The PDK used here is IHP SG13G2 with a modified .lib file: the timing, capacitance and power values were changed, while the .lef, .gds and wire RC files are unchanged. All results below are for the modified .lib, and differ from what the original PDK gives.

===== config.mk =====
export PLATFORM = ihp-sg13g2
export DESIGN_NAME = alu
export DESIGN_NICKNAME = d
export VERILOG_FILES = /design/src/rtl/alu.sv
export SDC_FILE = /design/constraint.sdc
export NUM_CORES = 1
export LEC_CHECK = 0
export BUFFER_PORTS_ARGS = -buffer_cell sg13g2_buf_2
export CORE_MARGIN = 22
export CORE_UTILIZATION = 45
export CTS_CLUSTER_DIAMETER = 200
export DETAILED_ROUTE_END_ITERATION = 6
export LIB_FILES = /design/modified/sg13g2_stdcell_typ_1p20V_25C.lib
export PLACE_DENSITY = 0.75
export SKIP_CTS_REPAIR_TIMING = 1
export SLEW_MARGIN = 40
export SYNTH_ARGS = -nofsm -noshare
export SYNTH_HDL_FRONTEND = slang
export SYNTH_SLANG_ARGS = --single-unit

===== constraint.sdc =====
create_clock -name clk -period 3.9 [get_ports clk]
set_input_delay 0.78 -clock clk [delete_from_list [all_inputs] [get_ports clk]]
set_output_delay 0.78 -clock clk [all_outputs]
set_load 0.005 [all_outputs]

===== src/rtl/alu.sv =====
// Registered N-bit ALU: one-cycle latency, result and overflow/negative/zero flags.
// sync_reset clears only the result so a following branch still sees the last flags.
module alu #(
    parameter int N = 8
) (
    input  logic         clk,
    input  logic         rst_n,
    input  logic         en,
    input  logic         sync_reset,
    input  logic [2:0]   opcode,
    input  logic [N-1:0] a,
    input  logic [N-1:0] b,
    output logic [N-1:0] result,
    output logic [2:0]   onz
);

    localparam logic [2:0] OP_ADD = 3'b000;
    localparam logic [2:0] OP_SUB = 3'b001;
    localparam logic [2:0] OP_AND = 3'b010;
    localparam logic [2:0] OP_OR  = 3'b011;
    localparam logic [2:0] OP_XOR = 3'b100;
    localparam logic [2:0] OP_INC = 3'b101;
    localparam logic [2:0] OP_MOV = 3'b110;
    localparam logic [2:0] OP_NOP = 3'b111;

    localparam logic [N-1:0] ONE     = N'(1);
    localparam logic [N-1:0] MAX_POS = {1'b0, {(N-1){1'b1}}};

    logic [N-1:0] r_result;
    logic [2:0]   r_onz;

    logic [N-1:0] w_res;
    logic         w_ovf;
    logic         w_op_ok;

    always_comb begin
        w_res   = '0;
        w_ovf   = 1'b0;
        w_op_ok = 1'b1;
        case (opcode)
            OP_ADD: begin
                w_res = a + b;
                w_ovf = (a[N-1] == b[N-1]) && (w_res[N-1] != a[N-1]);
            end
            OP_SUB: begin
                w_res = a - b;
                w_ovf = (a[N-1] != b[N-1]) && (w_res[N-1] != a[N-1]);
            end
            OP_AND: w_res = a & b;
            OP_OR:  w_res = a | b;
            OP_XOR: w_res = a ^ b;
            OP_INC: begin
                w_res = a + ONE;
                w_ovf = (a == MAX_POS);
            end
            OP_MOV: w_res = b;
            OP_NOP: w_res = a;
            // Only reachable with an unknown opcode: leave state untouched.
            default: w_op_ok = 1'b0;
        endcase
    end

    always_ff @(posedge clk or negedge rst_n) begin
        if (!rst_n) begin
            r_result <= '0;
            r_onz    <= 3'b000;
        end else if (sync_reset) begin
            r_result <= '0;
        end else if (en && w_op_ok) begin
            r_result <= w_res;
            r_onz    <= {w_ovf, w_res[N-1], (w_res == '0)};
        end
    end

    assign result = r_result;
    assign onz    = r_onz;

    a_known_opcode: assert property (@(posedge clk) disable iff (!rst_n)
        (en && !sync_reset) |-> !$isunknown(opcode))
        else $error("alu: unknown opcode with en=1");

endmodule


===== ihp-sg13g2_excerpts/config.mk =====
# Some lines of ihp-sg13g2/config.mk
# The design's config.mk overrides what is set with ?=.
export DONT_USE_CELLS += \
sg13g2_lgcp_1 \
sg13g2_sighold \
sg13g2_slgcp_1 \
sg13g2_dfrbp_2
export CORE_MARGIN ?= 17.5
export PLACE_DENSITY ?= 0.65
export MIN_ROUTING_LAYER    ?= Metal2
export MAX_ROUTING_LAYER    ?= Metal5

===== ihp-sg13g2_excerpts/tech.lef =====
# Some lines of ihp-sg13g2/lef/sg13g2_tech.lef
LAYER Metal1
  TYPE ROUTING ;
  DIRECTION HORIZONTAL ;
  PITCH 0.42 ;
  WIDTH 0.16 ;
END Metal1
LAYER Metal2
  TYPE ROUTING ;
  DIRECTION VERTICAL ;
  PITCH 0.48 ;
  WIDTH 0.20 ;
END Metal2
LAYER Metal3
  TYPE ROUTING ;
  DIRECTION HORIZONTAL ;
  PITCH 0.42 ;
  WIDTH 0.20 ;
END Metal3
LAYER Metal4
  TYPE ROUTING ;
  DIRECTION VERTICAL ;
  PITCH 0.48 ;
  WIDTH 0.20 ;
END Metal4
LAYER Metal5
  TYPE ROUTING ;
  DIRECTION HORIZONTAL ;
  PITCH 0.42 ;
  WIDTH 0.20 ;
END Metal5
# Some lines of ihp-sg13g2/lef/sg13g2_stdcell.lef
SITE CoreSite
  CLASS CORE ;
  SIZE 0.48 BY 3.78 ;
END CoreSite

===== ihp-sg13g2_excerpts/setRC.tcl =====
# Some lines of ihp-sg13g2/setRC.tcl
# Resistance in kohm and capacitance in pF, per um of wire. Final timing uses extracted values instead.
set_layer_rc -layer Metal2 -resistance 2.53519E-03 -capacitance 1.69121E-04
set_layer_rc -layer Metal3 -resistance 1.54329E-03 -capacitance 1.82832E-04
set_layer_rc -layer Metal4 -resistance 6.31424E-04 -capacitance 1.66454E-04
set_layer_rc -layer Metal5 -resistance 6.84051E-04 -capacitance 8.57431E-05
set_wire_rc -signal -resistance 2.07259E-03 -capacitance 1.73072E-04
set_wire_rc -clock -resistance 2.48603E-03 -capacitance 1.44812E-04

===== ihp-sg13g2_excerpts/modified/cells.lib =====
/* modified .lib: these are not the original PDK's values */
/* Excerpt of the modified library that the flow read. It holds, for a selection of cell families,
   the type with the most instances after synthesis. It also covers part of the worst setup path
   after synthesis. Delay tables are given for some arcs of that path, cut to the rows and columns
   near its slews and loads. Where several tables fit an arc's edges, the slowest sets its delay;
   tables that set no delay on this path are left out. Further tables are examples, with their first
   few index points only. Everything else is left out. */
/* /design/modified/sg13g2_stdcell_typ_1p20V_25C.lib (modified) */
library (sg13g2_stdcell_typ_1p20V_25C) {
  delay_model : table_lookup;
  capacitive_load_unit (1,pf);
  leakage_power_unit : "1pW";
  time_unit : "1ns";
  voltage_unit : "1V";
  nom_voltage : 1.2;
  power_lut_template (POWER_7x7ds1) {
    variable_1 : input_transition_time;
    variable_2 : total_output_net_capacitance;
  }
  lu_table_template (TIMING_DELAY_7x7ds1) {
    variable_1 : input_net_transition;
    variable_2 : total_output_net_capacitance;
  }
  power_lut_template (passive_POWER_7x1ds1) {
    variable_1 : input_transition_time;
  }
  cell (sg13g2_a21oi_1) {
    area : 9.072;
    cell_leakage_power : 129.359;
    pin (Y) {
      direction : "output";
      function : "!((A1*A2)+B1)";
    }
    pin (A1) {
      direction : "input";
      capacitance : 0.00210974;
      rise_capacitance : 0.00209014;
      fall_capacitance : 0.00212934;
    }
    pin (A2) {
      direction : "input";
      capacitance : 0.00213464;
      rise_capacitance : 0.00216707;
      fall_capacitance : 0.00210221;
    }
    pin (B1) {
      direction : "input";
      capacitance : 0.0020148;
      rise_capacitance : 0.00206416;
      fall_capacitance : 0.00196545;
    }
  }
  cell (sg13g2_a221oi_1) {
    area : 14.5152;
    pin (Y) {
      direction : "output";
      function : "!((A1*A2)+(B1*B2)+C1)";
      timing () {
        related_pin : "B2";
        timing_sense : negative_unate;
        timing_type : combinational;
        when : "(A1 * !A2 * B1 * !C1)";
        cell_rise (TIMING_DELAY_7x7ds1) {
          index_1 ("0.0186, 0.0966");
          index_2 ("0.001, 0.0234, 0.039");
          values ( \
            "0.12451, 0.356004, 0.515217", \
            "0.15807, 0.391604, 0.551204" \
          );
        }
      }
    }
    pin (A1) {
      direction : "input";
      capacitance : 0.00207658;
      rise_capacitance : 0.00205887;
      fall_capacitance : 0.00209429;
    }
    pin (A2) {
      direction : "input";
      capacitance : 0.00210173;
      rise_capacitance : 0.00213553;
      fall_capacitance : 0.00206793;
    }
    pin (B1) {
      direction : "input";
      capacitance : 0.00204717;
      rise_capacitance : 0.00204135;
      fall_capacitance : 0.00205299;
    }
    pin (B2) {
      direction : "input";
      capacitance : 0.00211441;
      rise_capacitance : 0.00215967;
      fall_capacitance : 0.00206916;
    }
    pin (C1) {
      direction : "input";
      capacitance : 0.00199913;
      rise_capacitance : 0.00205336;
      fall_capacitance : 0.0019449;
    }
  }
  cell (sg13g2_and2_1) {
    area : 9.072;
    cell_leakage_power : 100.455;
    pin (X) {
      direction : "output";
      function : "(A*B)";
    }
    pin (A) {
      direction : "input";
      capacitance : 0.00251713;
      rise_capacitance : 0.00251893;
      fall_capacitance : 0.00251533;
    }
    pin (B) {
      direction : "input";
      capacitance : 0.00251076;
      rise_capacitance : 0.0025636;
      fall_capacitance : 0.00245791;
    }
  }
  cell (sg13g2_and3_1) {
    area : 12.7008;
    pin (X) {
      direction : "output";
      function : "(A*B*C)";
      timing () {
        related_pin : "B";
        timing_sense : positive_unate;
        timing_type : combinational;
        cell_fall (TIMING_DELAY_7x7ds1) {
          index_1 ("0.0186, 0.0966");
          index_2 ("0.001, 0.0234, 0.039");
          values ( \
            "0.0630314, 0.118368, 0.152212", \
            "0.0983981, 0.15474, 0.188614" \
          );
        }
      }
    }
    pin (A) {
      direction : "input";
      capacitance : 0.00251036;
      rise_capacitance : 0.00250331;
      fall_capacitance : 0.0025174;
    }
    pin (B) {
      direction : "input";
      capacitance : 0.00248927;
      rise_capacitance : 0.00253096;
      fall_capacitance : 0.00244757;
    }
    pin (C) {
      direction : "input";
      capacitance : 0.00249726;
      rise_capacitance : 0.00255084;
      fall_capacitance : 0.00244367;
    }
  }
  cell (sg13g2_buf_1) {
    area : 7.2576;
    cell_leakage_power : 72.8092;
    pin (X) {
      direction : "output";
      function : "A";
    }
    pin (A) {
      direction : "input";
      capacitance : 0.00185598;
      rise_capacitance : 0.00188004;
      fall_capacitance : 0.00183192;
    }
  }
  cell (sg13g2_buf_4) {
    area : 14.5152;
    pin (X) {
      direction : "output";
      function : "A";
      timing () {
        related_pin : "A";
        timing_sense : positive_unate;
        timing_type : combinational;
        cell_fall (TIMING_DELAY_7x7ds1) {
          index_1 ("0.0186, 0.0966");
          index_2 ("0.001, 0.0936");
          values ( \
            "0.0774313, 0.157041", \
            "0.123808, 0.204668" \
          );
        }
      }
    }
    pin (A) {
      direction : "input";
      capacitance : 0.00303576;
      rise_capacitance : 0.00316454;
      fall_capacitance : 0.00290699;
    }
  }
  cell (sg13g2_dfrbpq_1) {
    area : 48.9888;
    cell_leakage_power : 352.256;
    pin (Q) {
      direction : "output";
      function : "IQ";
      timing () {
        related_pin : "CLK";
        timing_sense : non_unate;
        timing_type : rising_edge;
        cell_rise (TIMING_DELAY_7x7ds1) {
          index_1 ("0.0186, 0.0966, 0.174");
          index_2 ("0.001, 0.0234, 0.039");
          values ( \
            "0.19539, 0.276945, 0.33109", \
            "0.242354, 0.324627, 0.378918", \
            "0.27444, 0.356563, 0.410839" \
          );
        }
      }
    }
    pin (CLK) {
      direction : "input";
      capacitance : 0.00191108;
      rise_capacitance : 0.00204885;
      fall_capacitance : 0.00175034;
      internal_power () {
        rise_power (passive_POWER_7x1ds1) {
          index_1 ("0.0186, 0.0966, 0.174");
          values ( \
            "0.00972118, 0.00938124, 0.00940447" \
          );
        }
      }
    }
    pin (D) {
      direction : "input";
      capacitance : 0.000979538;
      rise_capacitance : 0.000972576;
      fall_capacitance : 0.000986507;
    }
    pin (RESET_B) {
      direction : "input";
      capacitance : 0.0035098;
      rise_capacitance : 0.00351665;
      fall_capacitance : 0.00350408;
    }
    ff (IQ,IQN) {
      clear : "RESET_B'";
      clocked_on : "CLK";
      next_state : "D";
    }
  }
  cell (sg13g2_inv_1) {
    area : 5.4432;
    cell_leakage_power : 56.0728;
    pin (Y) {
      direction : "output";
      function : "!(A)";
      timing () {
        related_pin : "A";
        timing_sense : negative_unate;
        timing_type : combinational;
        cell_rise (TIMING_DELAY_7x7ds1) {
          index_1 ("0.0186, 0.0966");
          index_2 ("0.001, 0.0234, 0.039");
          values ( \
            "0.0195365, 0.0806521, 0.12173", \
            "0.0378417, 0.12101, 0.163725" \
          );
        }
      }
    }
    pin (A) {
      direction : "input";
      capacitance : 0.00283878;
      rise_capacitance : 0.00289001;
      fall_capacitance : 0.00278755;
    }
  }
  cell (sg13g2_mux2_1) {
    area : 18.144;
    cell_leakage_power : 214.315;
    pin (X) {
      direction : "output";
      function : "(!S*A0)+(S*A1)";
      timing () {
        related_pin : "S";
        timing_sense : negative_unate;
        timing_type : combinational;
        when : "(A0 * !A1)";
        cell_fall (TIMING_DELAY_7x7ds1) {
          index_1 ("0.0186, 0.0966");
          index_2 ("0.001, 0.0234");
          values ( \
            "0.213455, 0.315213", \
            "0.264868, 0.366515" \
          );
        }
      }
    }
    pin (A0) {
      direction : "input";
      capacitance : 0.00236347;
      rise_capacitance : 0.00239956;
      fall_capacitance : 0.00232737;
    }
    pin (A1) {
      direction : "input";
      capacitance : 0.00245192;
      rise_capacitance : 0.00248787;
      fall_capacitance : 0.00241597;
    }
    pin (S) {
      direction : "input";
      capacitance : 0.00429276;
      rise_capacitance : 0.0043321;
      fall_capacitance : 0.00425343;
    }
  }
  cell (sg13g2_nand2_1) {
    area : 7.2576;
    cell_leakage_power : 77.1833;
    pin (Y) {
      direction : "output";
      function : "!(A*B)";
      timing () {
        related_pin : "A";
        timing_sense : negative_unate;
        timing_type : combinational;
        cell_rise (TIMING_DELAY_7x7ds1) {
          index_1 ("0.0186, 0.0966, 0.174");
          index_2 ("0.001, 0.0234");
          values ( \
            "0.0195375, 0.0746999", \
            "0.0375868, 0.111381", \
            "0.0465942, 0.140445" \
          );
        }
      }
    }
    pin (A) {
      direction : "input";
      capacitance : 0.0023376;
      rise_capacitance : 0.00237139;
      fall_capacitance : 0.00230382;
    }
    pin (B) {
      direction : "input";
      capacitance : 0.00241228;
      rise_capacitance : 0.00250778;
      fall_capacitance : 0.00231676;
    }
  }
  cell (sg13g2_nor2_1) {
    area : 7.2576;
    cell_leakage_power : 56.388;
    pin (Y) {
      direction : "output";
      function : "!(A+B)";
      internal_power () {
        related_pin : "B";
        rise_power (POWER_7x7ds1) {
          index_1 ("0.0186, 0.0966");
          index_2 ("0.001, 0.0234");
          values ( \
            "0.00261938, 0.0031093", \
            "0.00252156, 0.00281228" \
          );
        }
      }
    }
    pin (A) {
      direction : "input";
      capacitance : 0.00291905;
      rise_capacitance : 0.00289169;
      fall_capacitance : 0.00294641;
    }
    pin (B) {
      direction : "input";
      capacitance : 0.0028023;
      rise_capacitance : 0.00287306;
      fall_capacitance : 0.00273153;
    }
  }
  cell (sg13g2_nor3_1) {
    area : 9.072;
    pin (Y) {
      direction : "output";
      function : "!(A+B+C)";
      timing () {
        related_pin : "B";
        timing_sense : negative_unate;
        timing_type : combinational;
        cell_fall (TIMING_DELAY_7x7ds1) {
          index_1 ("0.0186, 0.0966");
          index_2 ("0.001, 0.0234");
          values ( \
            "0.0276338, 0.0775788", \
            "0.0560856, 0.124649" \
          );
        }
      }
    }
    pin (A) {
      direction : "input";
      capacitance : 0.00289054;
      rise_capacitance : 0.00285132;
      fall_capacitance : 0.00292975;
    }
    pin (B) {
      direction : "input";
      capacitance : 0.00290137;
      rise_capacitance : 0.00289214;
      fall_capacitance : 0.0029106;
    }
    pin (C) {
      direction : "input";
      capacitance : 0.00278281;
      rise_capacitance : 0.00285713;
      fall_capacitance : 0.00270849;
    }
  }
  cell (sg13g2_o21ai_1) {
    area : 9.072;
    cell_leakage_power : 93.7136;
    pin (Y) {
      direction : "output";
      function : "!((A1+A2)*B1)";
      timing () {
        related_pin : "A1";
        timing_sense : negative_unate;
        timing_type : combinational;
        cell_rise (TIMING_DELAY_7x7ds1) {
          index_1 ("0.0186, 0.0966");
          index_2 ("0.001, 0.0234");
          values ( \
            "0.0574837, 0.192319", \
            "0.0819995, 0.220188" \
          );
        }
      }
      timing () {
        related_pin : "A2";
        timing_sense : negative_unate;
        timing_type : combinational;
        cell_rise (TIMING_DELAY_7x7ds1) {
          index_1 ("0.0186, 0.0966, 0.174");
          index_2 ("0.001, 0.0234, 0.039");
          values ( \
            "0.0502961, 0.186073, 0.278413", \
            "0.0755918, 0.216713, 0.309356", \
            "0.0933461, 0.246644, 0.339663" \
          );
        }
      }
      internal_power () {
        related_pin : "B1";
        rise_power (POWER_7x7ds1) {
          index_1 ("0.0186, 0.0966");
          index_2 ("0.001, 0.0234, 0.039");
          values ( \
            "0.00264099, 0.00344187, 0.00342998", \
            "0.00240182, 0.0030738, 0.00313457" \
          );
        }
      }
    }
    pin (A1) {
      direction : "input";
      capacitance : 0.00273096;
      rise_capacitance : 0.00280599;
      fall_capacitance : 0.00265593;
    }
    pin (A2) {
      direction : "input";
      capacitance : 0.00270589;
      rise_capacitance : 0.00285731;
      fall_capacitance : 0.00255446;
    }
    pin (B1) {
      direction : "input";
      capacitance : 0.0025998;
      rise_capacitance : 0.00267269;
      fall_capacitance : 0.00252691;
    }
  }
  cell (sg13g2_or2_1) {
    area : 9.072;
    cell_leakage_power : 85.0223;
    pin (X) {
      direction : "output";
      function : "(A+B)";
      timing () {
        related_pin : "A";
        timing_sense : positive_unate;
        timing_type : combinational;
        cell_rise (TIMING_DELAY_7x7ds1) {
          index_1 ("0.0186, 0.0966, 0.174");
          index_2 ("0.001, 0.0234");
          values ( \
            "0.0484754, 0.105213", \
            "0.0804361, 0.137624", \
            "0.101047, 0.158983" \
          );
        }
      }
    }
    pin (A) {
      direction : "input";
      capacitance : 0.00162938;
      rise_capacitance : 0.00162314;
      fall_capacitance : 0.00163561;
    }
    pin (B) {
      direction : "input";
      capacitance : 0.0015161;
      rise_capacitance : 0.00155031;
      fall_capacitance : 0.00148188;
    }
  }
  cell (sg13g2_xnor2_1) {
    area : 14.5152;
    cell_leakage_power : 153.866;
    pin (Y) {
      direction : "output";
      function : "!(A^B)";
      timing () {
        related_pin : "A";
        timing_sense : non_unate;
        timing_type : combinational;
        cell_rise (TIMING_DELAY_7x7ds1) {
          index_1 ("0.0186, 0.0966");
          index_2 ("0.001, 0.0234, 0.039");
          values ( \
            "0.0685391, 0.234883, 0.348197", \
            "0.103242, 0.275415, 0.389188" \
          );
        }
      }
    }
    pin (A) {
      direction : "input";
      capacitance : 0.00416012;
      rise_capacitance : 0.00418469;
      fall_capacitance : 0.00413556;
    }
    pin (B) {
      direction : "input";
      capacitance : 0.00376535;
      rise_capacitance : 0.00378111;
      fall_capacitance : 0.00374959;
    }
  }
}

# results with the modified .lib
Use of the excerpt's cells after synthesis --
Cells by type:
- o21ai_1 | number 39, area 353.8 um^2
- nor2_1 | number 36, area 261.3 um^2
- a21oi_1 | number 28, area 254.0 um^2
- nand2_1 | number 26, area 188.7 um^2
- a221oi_1 | number 18, area 261.3 um^2
- nor3_1 | number 18, area 163.3 um^2
- buf_1 | number 15, area 108.9 um^2
- inv_1 | number 15, area 81.6 um^2
- dfrbpq_1 | number 11, area 538.9 um^2
- and2_1 | number 8, area 72.6 um^2
- or2_1 | number 7, area 63.5 um^2
- xnor2_1 | number 5, area 72.6 um^2
- mux2_1 | number 3, area 54.4 um^2
- and3_1 | number 2, area 25.4 um^2
- buf_4 | number 1, area 14.5 um^2
- other types (17) | number 105, area 1188.0 um^2
- total | number 337, area 3702.8 um^2

Cell delays on the worst setup path before layout --
No wires, ideal clock.
Start of the path: kind input to register, arrival at the input port 0.7800 ns
Arcs:
- buf_4 | arc A to X, transitions fall to fall, slew at the input 0.0000 ns, output load 0.0267 pF, arc delay 0.0884 ns, arrival at the output 0.8684 ns
- and3_1 | arc B to X, transitions fall to fall, slew at the input 0.0428 ns, output load 0.0018 pF, arc delay 0.0760 ns, arrival at the output 0.9444 ns
- a21o_1 | arc B1 to X, transitions fall to fall, slew at the input 0.0184 ns, output load 0.0083 pF, arc delay 0.1289 ns, arrival at the output 1.0733 ns
- a221oi_1 | arc B2 to Y, transitions fall to rise, slew at the input 0.0499 ns, output load 0.0022 pF, arc delay 0.1502 ns, arrival at the output 1.2236 ns
- buf_2 | arc A to X, transitions rise to rise, slew at the input 0.1144 ns, output load 0.0176 pF, arc delay 0.1549 ns, arrival at the output 1.3785 ns
- nor3_1 | arc B to Y, transitions rise to fall, slew at the input 0.0624 ns, output load 0.0026 pF, arc delay 0.0478 ns, arrival at the output 1.4263 ns
- o21ai_1 | arc A2 to Y, transitions fall to rise, slew at the input 0.0470 ns, output load 0.0064 pF, arc delay 0.0928 ns, arrival at the output 1.5191 ns
- mux2_1 | arc S to X, transitions rise to fall, slew at the input 0.0904 ns, output load 0.0048 pF, arc delay 0.2781 ns, arrival at the output 1.7972 ns
- and3_1 | arc A to X, transitions fall to fall, slew at the input 0.0638 ns, output load 0.0068 pF, arc delay 0.0917 ns, arrival at the output 1.8890 ns
- o21ai_1 | arc A1 to Y, transitions fall to rise, slew at the input 0.0335 ns, output load 0.0010 pF, arc delay 0.0620 ns, arrival at the output 1.9510 ns
At the end point: data arrival time 1.9510 ns, data required time 3.7433 ns, path slack 1.7923 ns

# results with the modified .lib
==> run summary <==
cell family contributing the most delay on the critical path - compound AO/OA/AOI/OAI gates
clock-pin slew on the worst setup and hold paths - 50 ps
die footprint - 0.01815 mm2
cell with the largest stage delay on the worst path - sg13g2_a221oi_1
number of nets with antenna violations after detailed routing - 0
synth warn - 1
critical path launch point type - input port
number of slew-limit violations in the final report - 0
antenna violations before repair - 0
P&R area growth vs syn - 8.133%
Hold Violations, Final - 0
hold crit path type - flip-flop to flip-flop
power density normalized to cell area - 81.19 mW/mm2
outcome - finished clean
total routing usage reported by global routing - 6.678%
sequence of cells on the critical path - buf_2 > buf_1 > buf_1 > a21o_1 > a221oi_1 > nor3_1 > o21ai_1 > mux2_1 > and3_1 > o21ai_1
reg-to-reg setup timing slack - 3370 ps
Initial Utilization - 47.20%
synthesized net count - 360
max-cap viol count - 0
critical path startpoint - a[1]
drt drc - 0
most common library cell in the layout ignoring fill and taps - sg13g2_o21ai_1
count of inserted tapcells - 0
post-DR vias/cell - 6.868
launching point of the worst reg2reg path - result[0]
routability-driven placement congestion ratio - 0.4996
maximum level of the CTS H-tree - 1
layout cell share with drive strength beyond 1 - 10.58%
net count reported at finish - 402
final routed wire length divided by cell count - 23.22 um
worst min-delay path startpoint - onz[1]
cell area after technology mapping - 0.003703 mm2
quantity of I/O buffers inserted on ports - 33
sequential fraction of the synthesis area - 14.55%
via count of the first global-routing pass - 2483
Core Box Area - 0.007845 mm2
total clock buffers created by CTS - 3
syn avg cell area - 10.99 um2
worst-case clock skew - 0 ps
number of max-fanout violations in the final report - 0
dominant synthesized flop cell - sg13g2_dfrbpq_1
Max Freq - 0.3921 GHz
count of unique library cells instantiated by Yosys - 32
CTS tree - built
Worst Path Arrival - 2600 ps
clock root buffer - sg13g2_buf_4
maximum count of clock buffers along a single path - 2
RSZ-0062 raised after global routing - no
amount of wire on Metal4 after detailed routing - 440 um
floorplan die width - 134.7 um
wire length of the first global-routing pass - 14460 um
most frequent cells in the layout - sg13g2_o21ai_1, sg13g2_nor2_1, sg13g2_buf_2
period utilisation layout - 65.39%
routed length on Metal2 - 4146 um
count of boundary I/O pins - 34
final critical path time including I/O delays and setup - 2550 ps
largest fanout on the critical path - 8
smallest setup slack after layout - 1350 ps
routed wl Metal3 - 4190 um
number of vias in the routed layout - 2596
sum of negative setup slack - 0 ps
Chip Height - 134.7 um
data required time at the worst endpoint - 3950 ps
maximum number of pins on one net before global-route repair - 9
Peak VDD IR - 0.8064 mV
Clock Sink Count - 11
slew at the pin closest to its max-slew limit - 497.7 ps
clock network latency to the later pin of the worst-skew pair - 210 ps
flip-flop and latch count after synthesis - 11
worst slew margin relative to its limit - 80.15%
endpoint of the worst hold-timing path - onz[1]
Reg-to-Reg End - result[0]
Detailed Routing Iterations Pass 1 - 4
depth of the worst register-to-register path - 2
grt ovf - 0
total half-perimeter wirelength after legalization and detailed placement - 7174 um
crit end category - flip-flop
Worst Path Class, Setup - input port to flip-flop
post-layout total power - 325.1 uW
static power due to leakage - 0.3050 uW
Critical path buffers and inverters - 3
worst setup slack after placement - 1211 ps
wire length after detailed routing - 8779 um
count of inserted antenna diode cells - 0
number of violations reported at the end of detailed-routing iteration 0 - 175
Hold Path Depth - 2
Setup violations, final - 0
Post-Synthesis Cells - 337
number of placement rows - 23
maximum single-stage delay on the critical path - 460 ps
stage by stage:
| stage | cells | hold WS (ps) | cell area (um2) | util, % |
|---|---|---|---|---|
| 6_report | 378 | 322.4 | 4004 | 51.04 |
| 5_1_grt | 378 | 339.1 | 4004 | 51.04 |
| 4_1_cts | 378 | 324.5 | 4004 | 51.04 |
| 3_5_place_dp | 374 | 307.5 | 3952 | 50.37 |
| 3_3_place_gp | 374 | 305.5 | 3952 | 50.37 |
| 2_1_floorplan | 337 | 303.8 | 3703 | - |
worst reg2reg max path, delay by kind of cell, from the launching register on:
family             cells  stage delay [ps]
AOI/OAI and AO/OA      1               80
and+or+nand+nor        1               60
DFF                    1              240
routing by layer:
metal	global-route usage (%)	part of all wire (%)	vias up
Metal5	0	0.023	-
Metal2	16.76	47	1166
Metal1	-	-	1314
Metal3	10.70	48	114
Metal4	0	5.0	2
sequential cells by signal, summed over array words and instances (netlist names):
register / cells
result: 8
onz: 3
worst max path at each step:
| stage | end | slack (ps) | depth (start not counted) |
|---|---|---|---|
| 2_1_floorplan | onz[1] | 1790 | 10 |
| 4_1_cts | onz[1] | 1420 | 10 |
| 3_3_place_gp | onz[1] | 1320 | 10 |
| 6_report | onz[1] | 1350 | 10 |
| 3_5_place_dp | onz[1] | 1210 | 10 |
| 5_1_grt | onz[1] | 1250 | 10 |
logic make-up after synthesis:
logic type / share of synthesized area (%)
mux: 1.470
buf+inv: 9.849
xor+xnor: 3.136
flops: 14.55
compound gates: 31.25
simple gates: 39.74
cell type report:
type,count,area (um2)
fillers,505,3841
multi-input cells,283,2800
inverters,15,81.65
repair buffers,65,531.6
flip-flops and latches,11,538.9
clock buffers,4,52.62
report_power, final:
part / internal (uW) / switching, uW
Sequential: 144 / 2.50
Clock: 27.7 / 18.8
Combinational: 57.4 / 74.7
Total: 229 / 96.0
cells in the mapped netlist (2+ instances only):
| cell type | n | share of area, % |
|---|---|---|
| sg13g2_and2_1 | 8 | 2.0 |
| sg13g2_nor2b_1 | 16 | 3.9 |
| sg13g2_o21ai_1 | 39 | 9.6 |
| sg13g2_nand3b_1 | 2 | 0.69 |
| sg13g2_nor2_1 | 36 | 7.1 |
| sg13g2_xnor2_1 | 5 | 2.0 |
| sg13g2_dfrbpq_1 | 11 | 15 |
| sg13g2_buf_1 | 15 | 2.9 |
| sg13g2_buf_2 | 10 | 2.5 |
| sg13g2_nor3_1 | 18 | 4.4 |
| sg13g2_a221oi_1 | 18 | 7.1 |
| sg13g2_a21oi_2 | 2 | 0.78 |
| sg13g2_inv_1 | 15 | 2.2 |
| sg13g2_nor4_1 | 2 | 0.59 |
| sg13g2_nand2_1 | 26 | 5.1 |
| sg13g2_and4_1 | 6 | 2.4 |
| sg13g2_or2_1 | 7 | 1.7 |
| sg13g2_nand4_1 | 10 | 2.9 |
| sg13g2_a21oi_1 | 28 | 6.9 |
| sg13g2_mux2_1 | 3 | 1.5 |
| sg13g2_a21o_1 | 11 | 3.8 |
| sg13g2_a22oi_1 | 11 | 3.2 |
| sg13g2_or3_1 | 3 | 1.0 |
| sg13g2_xor2_1 | 3 | 1.2 |
| sg13g2_and3_1 | 2 | 0.69 |
| sg13g2_nand3_1 | 13 | 3.2 |
| sg13g2_nand2b_1 | 9 | 2.2 |
| sg13g2_or4_1 | 4 | 1.6 |
No activity file was read; power rests on OpenSTA's default activity.
